### config.mk
export PLATFORM = ihp-sg13g2
export DESIGN_NAME = ps2_rx_fifo
export DESIGN_NICKNAME = d
export VERILOG_FILES = /design/src/rtl/ps2_pkg.sv /design/src/rtl/ps2_rx_fifo_sync_fifo.sv /design/src/rtl/ps2_rx_fifo.sv
export SDC_FILE = /design/constraint.sdc
export NUM_CORES = 1
export LEC_CHECK = 0
export ABC_CLOCK_PERIOD_IN_PS = 1940
export BUFFER_PORTS_ARGS = -buffer_cell sg13g2_buf_2
export CORE_UTILIZATION = 54
export DETAILED_ROUTE_END_ITERATION = 10
export PLACE_DENSITY_LB_ADDON = 0.1
export SKIP_CTS_REPAIR_TIMING = 1
export SYNTH_ARGS = -nofsm -noshare
export SYNTH_HDL_FRONTEND = slang
export SYNTH_SLANG_ARGS = --single-unit
### constraint.sdc
create_clock -name sys_clk -period 1.94 [get_ports sys_clk]
set_input_delay 0 -clock sys_clk [delete_from_list [all_inputs] [get_ports sys_clk]]
set_output_delay 0 -clock sys_clk [all_outputs]
set_load 0.1 [all_outputs]
### src/rtl/ps2_pkg.sv
// rtl/ps2_pkg.sv - shared types, constants and parity helper for the PS/2 receiver
package ps2_pkg;

    typedef enum logic [1:0] {
        IDLE,
        DATA,
        PARITY,
        STOP
    } ps2_state_t;

    localparam int FRAME_DATA_BITS = 8;

    // True when data plus parity carries an odd number of ones.
    function automatic logic odd_parity_ok(input logic [FRAME_DATA_BITS-1:0] data,
                                           input logic                       parity);
        return ^{data, parity};
    endfunction

endpackage

### src/rtl/ps2_rx_fifo_sync_fifo.sv
// rtl/ps2_rx_fifo_sync_fifo.sv - show-ahead synchronous FIFO with simultaneous push/pop
module sync_fifo #(
    parameter int WIDTH = 8,
    parameter int DEPTH = 8
) (
    input  logic                     clk,
    input  logic                     rst,
    input  logic                     push,
    input  logic [WIDTH-1:0]         wr_data,
    input  logic                     pop,
    output logic [WIDTH-1:0]         rd_data,
    output logic [$clog2(DEPTH):0]   count,
    output logic                     empty,
    output logic                     full
);
    localparam int AW = $clog2(DEPTH);
    localparam int CW = AW + 1;

    logic [WIDTH-1:0] mem_q [DEPTH];
    logic [AW-1:0]    wr_ptr_q, wr_ptr_d;
    logic [AW-1:0]    rd_ptr_q, rd_ptr_d;
    logic [CW-1:0]    count_q, count_d;
    logic             push_ok;
    logic             pop_ok;

    // A pop on an empty FIFO is ignored; a push on a full FIFO only lands if a pop frees the slot.
    always_comb begin
        pop_ok   = pop && (count_q != '0);
        push_ok  = push && ((count_q != CW'(DEPTH)) || pop_ok);
        wr_ptr_d = push_ok ? wr_ptr_q + AW'(1) : wr_ptr_q;
        rd_ptr_d = pop_ok  ? rd_ptr_q + AW'(1) : rd_ptr_q;
        count_d  = count_q;
        unique case ({push_ok, pop_ok})
            2'b10:   count_d = count_q + CW'(1);
            2'b01:   count_d = count_q - CW'(1);
            default: count_d = count_q;
        endcase
    end

    always_ff @(posedge clk) begin
        if (rst) begin
            wr_ptr_q <= '0;
            rd_ptr_q <= '0;
            count_q  <= '0;
        end else begin
            wr_ptr_q <= wr_ptr_d;
            rd_ptr_q <= rd_ptr_d;
            count_q  <= count_d;
        end
    end

    always_ff @(posedge clk) begin
        if (push_ok) begin
            mem_q[wr_ptr_q] <= wr_data;
        end
    end

    assign empty   = (count_q == '0);
    assign full    = (count_q == CW'(DEPTH));
    assign count   = count_q;
    assign rd_data = empty ? '0 : mem_q[rd_ptr_q];

endmodule

### src/rtl/ps2_rx_fifo.sv
// rtl/ps2_rx_fifo.sv - PS/2 device-to-host receiver with glitch filter, timeout and receive FIFO
module ps2_rx_fifo
    import ps2_pkg::*;
#(
    parameter int FIFO_DEPTH   = 8,
    parameter int FILT_LEN     = 4,
    parameter int TIMEOUT_CYC  = 50000,
    parameter int CHECK_PARITY = 1
) (
    input  logic                          sys_clk,
    input  logic                          sys_rst,
    input  logic                          ps2_clk,
    input  logic                          ps2_data,
    input  logic                          rd_en,
    output logic [7:0]                    data_out,
    output logic                          empty,
    output logic [$clog2(FIFO_DEPTH):0]   count,
    output logic                          overflow,
    input  logic                          clr_err,
    output logic                          err_parity,
    output logic                          err_frame,
    output logic                          err_timeout
);
    localparam int FCW = $clog2(FILT_LEN + 1);
    localparam int TW  = $clog2(TIMEOUT_CYC + 1);
    localparam int BW  = $clog2(FRAME_DATA_BITS);

    logic                       clk_s1_q, clk_s1_d, clk_s2_q, clk_s2_d;
    logic                       dat_s1_q, dat_s1_d, dat_s2_q, dat_s2_d;
    logic                       filt_q, filt_d, filt_dly_q, filt_dly_d;
    logic [FCW-1:0]             fcnt_q, fcnt_d;
    logic                       strobe;

    ps2_state_t                 state_q, state_d;
    logic [BW-1:0]              bit_idx_q, bit_idx_d;
    logic [FRAME_DATA_BITS-1:0] shreg_q, shreg_d;
    logic                       par_q, par_d;
    logic [TW-1:0]              tout_q, tout_d;
    logic                       err_parity_q, err_parity_d;
    logic                       err_frame_q, err_frame_d;
    logic                       err_timeout_q, err_timeout_d;
    logic                       push_q, push_d;
    logic [7:0]                 push_byte_q, push_byte_d;
    logic                       overflow_q, overflow_d;
    logic                       fifo_full;

    // Synchronisers and glitch filter: the filtered clock follows only a level held FILT_LEN cycles.
    always_comb begin
        clk_s1_d   = ps2_clk;
        clk_s2_d   = clk_s1_q;
        dat_s1_d   = ps2_data;
        dat_s2_d   = dat_s1_q;
        filt_dly_d = filt_q;
        filt_d     = filt_q;
        fcnt_d     = '0;
        if (clk_s2_q != filt_q) begin
            if (fcnt_q == FCW'(FILT_LEN - 1)) begin
                filt_d = clk_s2_q;
            end else begin
                fcnt_d = fcnt_q + FCW'(1);
            end
        end
    end

    assign strobe = filt_dly_q & ~filt_q;

    always_comb begin
        state_d       = state_q;
        bit_idx_d     = bit_idx_q;
        shreg_d       = shreg_q;
        par_d         = par_q;
        tout_d        = tout_q;
        err_parity_d  = 1'b0;
        err_frame_d   = 1'b0;
        err_timeout_d = 1'b0;
        push_d        = 1'b0;
        push_byte_d   = push_byte_q;
        if (strobe) begin
            tout_d = '0;
            unique case (state_q)
                IDLE: begin
                    if (!dat_s2_q) begin
                        state_d   = DATA;
                        bit_idx_d = '0;
                    end else begin
                        err_frame_d = 1'b1;
                    end
                end
                DATA: begin
                    shreg_d = {dat_s2_q, shreg_q[FRAME_DATA_BITS-1:1]};
                    if (bit_idx_q == BW'(FRAME_DATA_BITS - 1)) begin
                        state_d = PARITY;
                    end else begin
                        bit_idx_d = bit_idx_q + BW'(1);
                    end
                end
                PARITY: begin
                    par_d   = dat_s2_q;
                    state_d = STOP;
                end
                STOP: begin
                    state_d = IDLE;
                    if (!dat_s2_q) begin
                        err_frame_d = 1'b1;
                    end else if ((CHECK_PARITY != 0) && !odd_parity_ok(shreg_q, par_q)) begin
                        err_parity_d = 1'b1;
                    end else begin
                        push_d      = 1'b1;
                        push_byte_d = shreg_q;
                    end
                end
                default: state_d = IDLE;
            endcase
        end else if (state_q != IDLE) begin
            if (tout_q == TW'(TIMEOUT_CYC - 1)) begin
                err_timeout_d = 1'b1;
                state_d       = IDLE;
                tout_d        = '0;
            end else begin
                tout_d = tout_q + TW'(1);
            end
        end
    end

    // A dropped byte (full, no simultaneous pop) sets overflow even if clr_err is asserted.
    always_comb begin
        overflow_d = overflow_q;
        if (clr_err) begin
            overflow_d = 1'b0;
        end
        if (push_q && fifo_full && !rd_en) begin
            overflow_d = 1'b1;
        end
    end

    always_ff @(posedge sys_clk) begin
        if (sys_rst) begin
            clk_s1_q      <= 1'b1;
            clk_s2_q      <= 1'b1;
            dat_s1_q      <= 1'b1;
            dat_s2_q      <= 1'b1;
            filt_q        <= 1'b1;
            filt_dly_q    <= 1'b1;
            fcnt_q        <= '0;
            state_q       <= IDLE;
            bit_idx_q     <= '0;
            shreg_q       <= '0;
            par_q         <= 1'b0;
            tout_q        <= '0;
            err_parity_q  <= 1'b0;
            err_frame_q   <= 1'b0;
            err_timeout_q <= 1'b0;
            push_q        <= 1'b0;
            push_byte_q   <= '0;
            overflow_q    <= 1'b0;
        end else begin
            clk_s1_q      <= clk_s1_d;
            clk_s2_q      <= clk_s2_d;
            dat_s1_q      <= dat_s1_d;
            dat_s2_q      <= dat_s2_d;
            filt_q        <= filt_d;
            filt_dly_q    <= filt_dly_d;
            fcnt_q        <= fcnt_d;
            state_q       <= state_d;
            bit_idx_q     <= bit_idx_d;
            shreg_q       <= shreg_d;
            par_q         <= par_d;
            tout_q        <= tout_d;
            err_parity_q  <= err_parity_d;
            err_frame_q   <= err_frame_d;
            err_timeout_q <= err_timeout_d;
            push_q        <= push_d;
            push_byte_q   <= push_byte_d;
            overflow_q    <= overflow_d;
        end
    end

    sync_fifo #(
        .WIDTH (8),
        .DEPTH (FIFO_DEPTH)
    ) u_fifo (
        .clk     (sys_clk),
        .rst     (sys_rst),
        .push    (push_q),
        .wr_data (push_byte_q),
        .pop     (rd_en),
        .rd_data (data_out),
        .count   (count),
        .empty   (empty),
        .full    (fifo_full)
    );

    assign overflow    = overflow_q;
    assign err_parity  = err_parity_q;
    assign err_frame   = err_frame_q;
    assign err_timeout = err_timeout_q;

endmodule

### After elaboration in Yosys (flattened, before gate mapping)

Memory sizes are Yosys's and may differ from the RTL's. A register that Yosys moved wholly into a read port is not among the register bits.
Cells that the tools add are included.

* bits of input ports: 6
* memories kept: 1
* logic and storage cells: 102
* bits in writable memories: 64
* register bits after elaboration: 62

Memories
* u_fifo.mem_q: words 8, bits a word 8, read ports 1, clocked after memory_dff 1, write ports 1, RTL line ps2_rx_fifo_sync_fifo.sv:19 `logic [WIDTH-1:0] mem_q [DEPTH];`

* add/subtract/negate cells: 7
* multiplexer cells: 24
* reductions and logical operators: 27
* equal/unequal tests: 15
* bitwise gates (word level): 7

Operator list (number)
* $add A16 B1 Y16 const B: 1
* $eq A16 B16 Y1 const B: 1
* $mux W16: 1
* $add A3 B1 Y3 const B: 4
* $mux W3: 4
* $reduce_and A4 Y1: 3
* $reduce_bool A2 Y1: 6
* $mux W2: 5
* $mux W1: 9
* $reduce_xor A9 Y1: 1
* $mux W8: 1
* $pmux W2 S4: 1
* $pmux W4 S2: 1
* $eq A2 B2 Y1 const B: 3
* $ne A3 B3 Y1 const B: 2
* $not A1 Y1: 6
* $pmux W3 S2: 1
* $reduce_and A2 Y1: 3
* $reduce_or A3 Y1: 2
* $add A4 B1 Y4 const B: 1
* $eq A2 B1 Y1 const B: 2
* $eq A4 B4 Y1 const B: 1
* $logic_and A1 B1 Y1: 4
* $logic_not A4 Y1: 1
* other kinds (14): 16

### Longest topological paths before layout

Gate-level depths: netlist of the first run.

* depth in word-level cells: 6
* mapped depth: 9
* depth with buffers taken out: 5

### By module

A second synthesis of the first run with hierarchy kept.

* cell total of the unflattened synthesis: 559
* area, all modules: 11359.9 um^2

Modules (own cells, without submodules)
* sync_fifo: area each 6818.5 um^2, cells an instance 310, instances 1, seq. area each 3772.1 um^2
* ps2_rx_fifo: area each 4541.4 um^2, cells an instance 249, instances 1, seq. area each 2547.4 um^2

### Least setup slack after synthesis of the first run

OpenSTA, ideal clock, no wires.

* path kind: reg-to-output
* from: reg u_fifo.count_q[1] (netlist: u_fifo.count[1])
* to: out data_out[0]
* slack: 0.057 ns
* path buffers: 2
* data required time: 1.940 ns
* stages on the path, launching flop included: 5
* arrival time: 1.883 ns
* path through: dfrbpq_1 > buf_4 > nor4_2 > buf_1 > a21oi_1

* word-level cells in the longest chain between the ends: 2

Ends and longest elaborated chain
* start: declaration: RTL line ps2_rx_fifo_sync_fifo.sv:22 `logic [CW-1:0] count_q, count_d;`
* start signal: assignment: RTL line ps2_rx_fifo_sync_fifo.sv:48 `count_q <= count_d;`
* $logic_not A4 Y1: RTL line ps2_rx_fifo_sync_fifo.sv:58 `assign empty = (count_q == '0);`
* net empty: RTL line ps2_rx_fifo.sv:16 `output logic empty,`
* $mux W8: RTL line ps2_rx_fifo_sync_fifo.sv:61 `assign rd_data = empty ? '0 : mem_q[rd_ptr_q];`
* end: declaration: RTL line ps2_rx_fifo.sv:15 `output logic [7:0] data_out,`

The timed path passes the listed nets, and every way through them passes these cells.

==> flow_metrics.tcl, run 1 <==
set metrics [dict create \
    status "complete, but fails checks" \
    violations "max-fanout violations" \
    setup_viol 0 \
    wl_um 16700 \
    dpl.cell_count 660 \
    finalClockSkew_ns 0.00943 \
    num_vias 3936 \
    switching_share 0.175 \
    track_usage 0.0736 \
    synth_area_um2 11300 \
    clock_latency_ns 0.37 \
    cts.sinks 129 \
    min_path_type "primary input to register" \
    synth_area_per_cell_um2 21.8 \
    clockBufferDepth 3 \
    via_per_inst 5.50 \
    synth_seq_cells 129 \
    cp.arrival_ns 1.64 \
    timing.slew.headroom 0.785 \
    fmax_mhz 609 \
    grt_max_degree 17 \
    ir_worst_vdd_mv 4.11 \
    dr.first_iter.drc_count 236 \
    ys_types 36 \
    worstMarginPinSlew_ns 0.539 \
    power_switching_w 0.00133 \
    period_share 0.846 \
    hold_viol_final 0 \
    powerDensity_nw_per_um2 551 \
    cp-start-kind "register" \
    wl_metal2_um 8960 \
    die-area_um2 32300 \
    internal_power_w 0.00626 \
    pwr-share-clk 0.449 \
    grt_antenna_before_repair 0 \
    worst_setup_path_end_kind "output port" \
    fin_cells 716 \
    fin_setup_tns_ns 0 \
    cts_tree "done" \
    die_y_um 180 \
    combPwrFrac 0.067 \
    cp_max_fo 5 \
    synth_cells 520 \
    yosysWarningCount 1 \
    clk_pin_slew_worst_paths_ns 0.02 \
    seq_power_share 0.484 \
    leakagePower_nw 499 \
    io_pins 23 \
    layout-drive-gt1-share 0.117 \
    rows 37 \
    fin_crit_ns 1.64 \
    start_util 0.560 \
    synthToLayoutAreaGrowth_pct 21.6 \
    grt_pass1_vias 4264 \
    routabilityCongestion 0.463 \
    nets 723 \
    cpPeakStageDelay_ns 0.30 \
    antenna_cells 0 \
    grt_pass1_wl_um 27000 \
    fanout_violations 1 \
    dr_wl_metal3_um 7500 \
    port_buffers 22 \
    wire_per_inst_um 23.3 \
    cp_top_family "buffers and inverters" \
    worstPathCellList "buf_1 -> mux4_1 -> nand2_1 -> a21oi_1 -> buf_2" \
    drv_cap 0 \
    placeableCoreArea_um2 20200 \
    r2r_slack_ns 0.44 \
    n_tap_cell 0 \
    finalPower_w 0.00759 \
    slowest_stage "dfrbpq_1" \
    dr.pass1.iters 4 \
    numCtsBuffers 49 \
    ant_nets 0 \
    root_buffer "buf_8" \
    required_ns 1.94 \
    critical_path_buf_inv_count 2 \
    maxSlewViolCount 0 \
    wl_metal4_um 255 \
    fp.dieW_um 180 \
    htreeDepth 5 \
    dpl.hpwl_um 11600 \
    fin_hold_ws_ns 0.164 \
    drcViolationCount 0 \
    overflow 0 \
    yosysSeqAreaShare 0.559 \
    critical_path_class "register to output port" \
    rsz0062_at_grt "no" \
]
[routing by layer]
metal,up-vias,track usage,share of wire
Metal1,2155,-,-
Metal3,51,0.123,0.45
Metal2,1730,0.175,0.54
Metal4,0,0.00112,0.015
Metal5,-,0,0
[kinds of logic (layout without fill, tap and decap cells)]
family,after synthesis,after routing,share of synthesized area
and+or+nand+nor,176,176,0.142
DFF,129,129,0.559
muxes,91,91,0.174
buffers and inverters,52,120,0.0512
AOI/OAI and AO/OA,37,37,0.0300
xor gates and xnor gates,34,34,0.0436
other,1,129,0.000642
[worst paths after layout]
path / startpoint / endpoint / depth (start not counted)
worst max-delay path: register / data_out[0] / 5
worst min-delay path: ps2_data / dat_s1_q / 3
worst max register to register: u_fifo.count[3] / u_fifo.mem_q[2][0] / 5
worst min register to register: clk_s1_q / clk_s2_q / 1
[metrics by stage]
stage / setup slack (ns) / instance area [um^2] / utilization
floorplan: 0.0574 / 12200 / -
global placement: 0.482 / 12200 / 0.601
detailed placement: 0.470 / 12200 / 0.601
CTS: 0.254 / 13700 / 0.676
global route: 0.171 / 13800 / 0.681
finish: 0.298 / 13800 / 0.681
[worst reg2reg max path: cells and delay by family, from the launching register on]
| family | cells | stage delay, ns |
|---|---|---|
| flip-flops | 1 | 0.22 |
| multiplexers | 1 | 0.26 |
| AND/OR/NAND/NOR | 4 | 0.89 |
[sequential cells by signal, indices dropped and copies added, names as in the netlist, 2 cells and up, named ones only]
name and count:
u_fifo.count 4, fcnt_q 3, state_q 2, bit_idx_q 3
push_byte_q 8, u_fifo.mem_q 64, shreg_q 8, u_fifo.rd_ptr_q 3
tout_q 16, u_fifo.wr_ptr_q 3
[synthesized netlist by cell type]
cell	count	area share
buf_4	9	0.012
or3_1	1	0.0011
nand2b_2	2	0.0026
and2_1	5	0.0040
tiehi	1	0.00064
nor3_1	11	0.0088
buf_8	4	0.0083
buf_2	6	0.0048
or4_1	1	0.0013
nand3b_1	3	0.0034
xnor2_1	19	0.024
buf_16	2	0.0080
nor2_2	2	0.0019
buf_1	22	0.014
or2_1	11	0.0088
nand2_1	36	0.023
nor4_1	1	0.00096
inv_1	9	0.0043
nand3_1	13	0.010
xor2_1	15	0.019
a22oi_1	2	0.0019
nor2_1	33	0.021
a21oi_1	29	0.023
and3_2	1	0.0011
and4_1	3	0.0038
nor2b_1	22	0.018
o21ai_1	6	0.0048
dfrbpq_1	129	0.56
nor2b_2	1	0.0011
nor3_2	4	0.0058
nand4_1	6	0.0058
and3_1	2	0.0022
nor4_2	2	0.0038
nand2b_1	16	0.013
mux4_1	16	0.054
mux2_1	75	0.12
[cell usage in the layout (no fill, tap or decap), drive strengths merged, types with 10 or more instances in the layout]
| cell | count |
|---|---|
| nand2b | 18 |
| buf | 104 |
| nand3 | 13 |
| dfrbpq | 129 |
| xnor2 | 19 |
| mux4 | 16 |
| mux2 | 75 |
| nor3 | 15 |
| nor2 | 35 |
| or2 | 11 |
| nor2b | 23 |
| nand2 | 36 |
| a21oi | 29 |
| xor2 | 15 |
| tiehi | 129 |
| inv | 10 |
[area by class of cell]
type	instances	area [um^2]
Fill cell	886	6450
Inverter	9	49.0
Timing Repair Buffer	61	539
Clock inverter	1	5.44
Clock buffer	49	1500
Tie cell	129	936
Multi-Input combinational cell	338	4410
Sequential cell	129	6320
[power by group through the flow]
stage | logic, W | registers [W] | clock network [W]
finish | 0.000510 | 0.00367 | 0.00341
global route | 0.000550 | 0.00367 | 0.00358
CTS | 0.000499 | 0.00367 | 0.00344
detailed placement | 0.000496 | 0.00370 | 0
global placement | 0.000489 | 0.00370 | 0
floorplan | 0.000388 | 0.00377 | 0
(Power assumes the default switching activity.)
==> inputs of run 2 (changes only) <==
- ABC_CLOCK_PERIOD_IN_PS: 1940 -> 1400
- clock period: 1.94 -> 1.4 ns (I/O delays scaled with it)
==> flow_metrics.tcl, run 2 (synthesis results as in run 1) <==
set metrics [dict create \
    crit_path_frequent_cell "buf_4" \
    placeableCoreArea_um2 20200 \
    fanout_violations 1 \
    fin_setup_tns_ns 0 \
    r2r-start "u_fifo.count[2]" \
    die-area_um2 32300 \
    wl_metal4_um 298 \
    largest_register_ffs 64 \
    dpl.hpwl_um 11600 \
    grt_pass1_wl_um 26400 \
    ir_worst_vdd_mv 12.4 \
    numCtsBuffers 49 \
    n_tap_cell 0 \
    cp.arrival_ns 1.31 \
    synthToLayoutAreaGrowth_pct 23.9 \
    wire_per_inst_um 22.3 \
    start_util 0.560 \
    rows 37 \
    dr_wl_metal3_um 6810 \
    worstPathCellList "buf_4 -> mux4_1 -> nand2b_1 -> a21oi_2 -> buf_4" \
    cts.sinks 129 \
    clockBufferDepth 3 \
    slowest_stage "mux4_1" \
    cp-start-kind "register" \
    timing.slew.headroom 0.887 \
    finalInstanceArea_um2 14000 \
    dr.pass1.iters 4 \
    worstHoldStart "ps2_data" \
    root_buffer "buf_8" \
    worstMarginPinSlew_ns 0.282 \
    powerDensity_nw_per_um2 757 \
    finalPower_w 0.0106 \
    place_area_um2 12300 \
    top_regs "u_fifo.mem_q x64, tout_q x16" \
    critical_path_buf_inv_count 2 \
    finalClockSkew_ns 0.00738 \
    fin_crit_ns 1.31 \
    layout-drive-gt1-share 0.151 \
    cp_max_fo 7 \
    min_path_type "primary input to register" \
    wl_um 16300 \
    ant_nets 0 \
    cp_top_family "buffers and inverters" \
    leakagePower_nw 486 \
    track_usage 0.0713 \
    dr.first_iter.drc_count 219 \
    via_per_inst 5.42 \
    hold_viol_final 0 \
    status "complete, but fails checks" \
    cts_tree "done" \
    required_ns 1.40 \
    antenna_cells 0 \
    nets 736 \
    fp.dieW_um 180 \
    overflow 0 \
    num_vias 3953 \
    wl_metal2_um 9190 \
    drv_cap 0 \
    critical_path_class "register to output port" \
    setup_viol 0 \
    routabilityCongestion 0.464 \
    htreeDepth 5 \
    largest_register "u_fifo.mem_q" \
    drcViolationCount 0 \
    grt_max_degree 17 \
    grt_pass1_vias 4211 \
    grt_antenna_before_repair 0 \
    mostFrequentLayoutCells "129 x tiehi, 125 x dfrbpq_1, 75 x mux2_1, 36 x nand2_1, 34 x buf_8" \
    final_common_cell "tiehi" \
    clock_latency_ns 0.36 \
    rsz0062_at_grt "yes" \
    die_y_um 180 \
    violations "max-fanout violations" \
    port_buffers 22 \
    io_pins 23 \
    fmax_mhz 763 \
    maxSlewViolCount 0 \
    cpPeakStageDelay_ns 0.26 \
    clk_pin_slew_worst_paths_ns 0.02 \
    worst_setup_path_end_kind "output port" \
    period_share 0.936 \
]
[run 2: cell types whose count changed in the layout (fill, tap and decap cells not counted)]
cell / before / now
a21oi_1: 29 / 21
a21oi_2: 0 / 8
buf_2: 23 / 24
buf_4: 0 / 12
buf_8: 33 / 34
dfrbpq_1: 129 / 125
dfrbpq_2: 0 / 4
[run 2: final cells by class]
| cell class | instances | area [um^2] |
|---|---|---|
| sequential | 129 | 6330 |
| multi-input combinational | 338 | 4450 |
| inverter | 9 | 49.0 |
| clock inverter | 1 | 5.44 |
| clock buffer | 50 | 1510 |
| timing repair buffer | 74 | 738 |
| fill | 880 | 6190 |
| tie | 129 | 936 |
[run 2: layer usage]
metal   GRT usage  up-vias  share of wire
Metal5          0        -              0
Metal4          0        0          0.018
Metal3      0.110       43           0.42
Metal2      0.183     1725           0.56
Metal1          -     2185              -
[run 2: where the power goes]
group	switching [W]	internal [W]	total [W]
registers	0.0000295	0.00507	0.00510
clock network	0.00131	0.00339	0.00470
logic	0.000500	0.000312	0.000812
[run 2: through the flow]
step	hold WS, ns	cells	utilization	setup slack [ns]
floorplan	0.105	648	-	0.0150
global placement	0.166	668	0.608	0.129
detailed placement	0.165	668	0.608	0.101
CTS	-0.210	719	0.683	-0.146
global route	0.159	730	0.694	-0.00513
finish	0.164	730	0.694	0.0894
[run 2: final timing paths]
path / depth (start not counted) / slack, ns / to
worst min register to register: 2 / 0.27 / fcnt_q[2]
worst max register to register: 5 / 0.10 / u_fifo.mem_q[7][6]
worst max-delay path: 5 / 0.09 / data_out[4]
worst min-delay path: 3 / 0.16 / dat_s1_q
[run 2: worst register-to-register path, stage by stage (launching register included)]
cell	delay (ns)
dfrbpq_2	0.18
nand2b_2	0.09
or4_1	0.13
nand4_1	0.25
nor2_2	0.31
mux2_1	0.23
==> inputs of run 3 (changes only) <==
- ABC_CLOCK_PERIOD_IN_PS: 1400 -> 1500
- CTS_CLUSTER_SIZE: unset -> 6
- clock period: 1.4 -> 1.5 ns (I/O delays scaled with it)
==> flow_metrics.tcl, run 3 (synthesis results as in run 1) <==
set metrics [dict create \
    port_buffers 22 \
    fin_setup_tns_ns 0 \
    routabilityCongestion 0.451 \
    final_common_cell "tiehi" \
    mostFrequentLayoutCells "129 x tiehi, 125 x dfrbpq_1, 75 x mux2_1, 38 x buf_8, 36 x nand2_1" \
    root_buffer "buf_8" \
    metal2_usage 0.187 \
    violations "max-fanout violations" \
    fp.dieW_um 180 \
    rsz0062_at_grt "no" \
    leakagePower_nw 483 \
    die-area_um2 32300 \
    r2r_slack_ns 0.12 \
    cp.arrival_ns 1.39 \
    overflow 0 \
    dpl.hpwl_um 11400 \
    ant_nets 0 \
    numCtsBuffers 49 \
    start_util 0.560 \
    clockBufferDepth 3 \
    fin_hold_ws_ns 0.173 \
    critical_path_depth 5 \
    finalPower_w 0.00991 \
    largest_register "u_fifo.mem_q" \
    grt_pass1_vias 4270 \
    fanout_violations 1 \
    powerDensity_nw_per_um2 701 \
    holdPathStages 3 \
    io_pins 23 \
    rows 37 \
    largest_register_ffs 64 \
    grt_max_degree 17 \
    worstHoldStart "ps2_clk" \
    metal4_usage 0 \
    cpPeakStageDelay_ns 0.29 \
    antenna_cells 0 \
    synthToLayoutAreaGrowth_pct 24.9 \
    fin_crit_ns 1.39 \
    finalClockSkew_ns 0.0114 \
    die_y_um 180 \
    cp_max_fo 7 \
    placeableCoreArea_um2 20200 \
    hold_end "clk_s1_q" \
    drv_cap 0 \
    wire_per_inst_um 22.8 \
    setup_viol 0 \
    track_usage 0.0725 \
    ir_worst_vdd_mv 6.99 \
    period_share 0.924 \
    worst_setup_path_end_kind "output port" \
    metal3_usage 0.111 \
    grt_pass1_wl_um 26700 \
    fmax_mhz 721 \
    critical_path_class "register to output port" \
    cts_tree "done" \
    timing.slew.headroom 0.841 \
    reg2reg_depth 5 \
    slowest_stage "dfrbpq_2" \
    cts.sinks 129 \
    drcViolationCount 0 \
    top_regs "u_fifo.mem_q x64, tout_q x16" \
    wl_um 16600 \
    worstPathCellList "buf_4 -> mux4_1 -> nand2b_1 -> a21oi_2 -> buf_2" \
    maxSlewViolCount 0 \
    nets 734 \
    fillers 886 \
    num_vias 3920 \
    min_path_type "primary input to register" \
    worstMarginPinSlew_ns 0.400 \
    layout-drive-gt1-share 0.147 \
    dr.pass1.iters 4 \
    cp-start-kind "register" \
    busiest_layer "Metal2" \
    required_ns 1.50 \
    n_tap_cell 0 \
    grt_antenna_before_repair 0 \
    dr.first_iter.drc_count 148 \
    via_per_inst 5.39 \
    reg2reg_to "u_fifo.mem_q[0][6]" \
    status "complete, but fails checks" \
    cp_top_family "buffers and inverters" \
    r2r-start "u_fifo.count[3]" \
    clock_latency_ns 0.37 \
    htreeDepth 5 \
    hold_viol_final 0 \
    clk_pin_slew_worst_paths_ns 0.02 \
    critical_path_buf_inv_count 2 \
]
run 3: final cells by class:
class	count	area, um^2	area share
Multi-Input combinational cell	338	4450	0.315
Tie cell	129	936	0.0662
Clock inverter	1	5.44	0.000385
Clock buffer	49	1500	0.106
Inverter	9	49.0	0.00347
Timing Repair Buffer	72	860	0.0608
Sequential cell	129	6330	0.448
run 3: how the worst max path moves through the flow:
stage | to | slack (ns) | from
after global routing | data_out[0] | 0.003 | u_fifo.count[1]
after detailed placement | u_fifo.mem_q[4][6] | 0.05 | u_fifo.count[3]
after floorplan | u_fifo.mem_q[6][0] | 0.05 | u_fifo.count[3]
after global placement | u_fifo.mem_q[4][5] | 0.09 | u_fifo.count[3]
after CTS | data_out[0] | -0.11 | u_fifo.count[1]
final | data_out[3] | 0.11 | register
run 3: worst reg2reg max path: stages (launching register included):
cell and delay [ns]:
dfrbpq_1 0.22, nand2b_2 0.06, or4_1 0.13, nand3b_1 0.23
nor3_2 0.38, mux2_1 0.24
run 3: metrics by stage:
stage          instances  utilization  worst slack, ns  instance area, um^2
2_1_floorplan        648            -           0.0480                12300
3_3_place_gp         667        0.616           0.0936                12400
3_5_place_dp         667        0.616           0.0528                12400
4_1_cts              717        0.691           -0.111                14000
5_1_grt              727        0.699          0.00255                14100
6_report             727        0.699            0.114                14100
run 3: metal layers:
| layer | vias to the layer above | wire [um] | part of all wire |
|---|---|---|---|
| Metal4 | 0 | 230 | 0.014 |
| Metal1 | 2181 | - | - |
| Metal2 | 1705 | 9460 | 0.57 |
| Metal3 | 34 | 6910 | 0.42 |
| Metal5 | - | 0 | 0 |
run 3: power by group:
part	internal (W)	switching, W
Combinational	0.000282	0.000441
Clock	0.00316	0.00126
Sequential	0.00473	0.0000378
Total	0.00817	0.00174
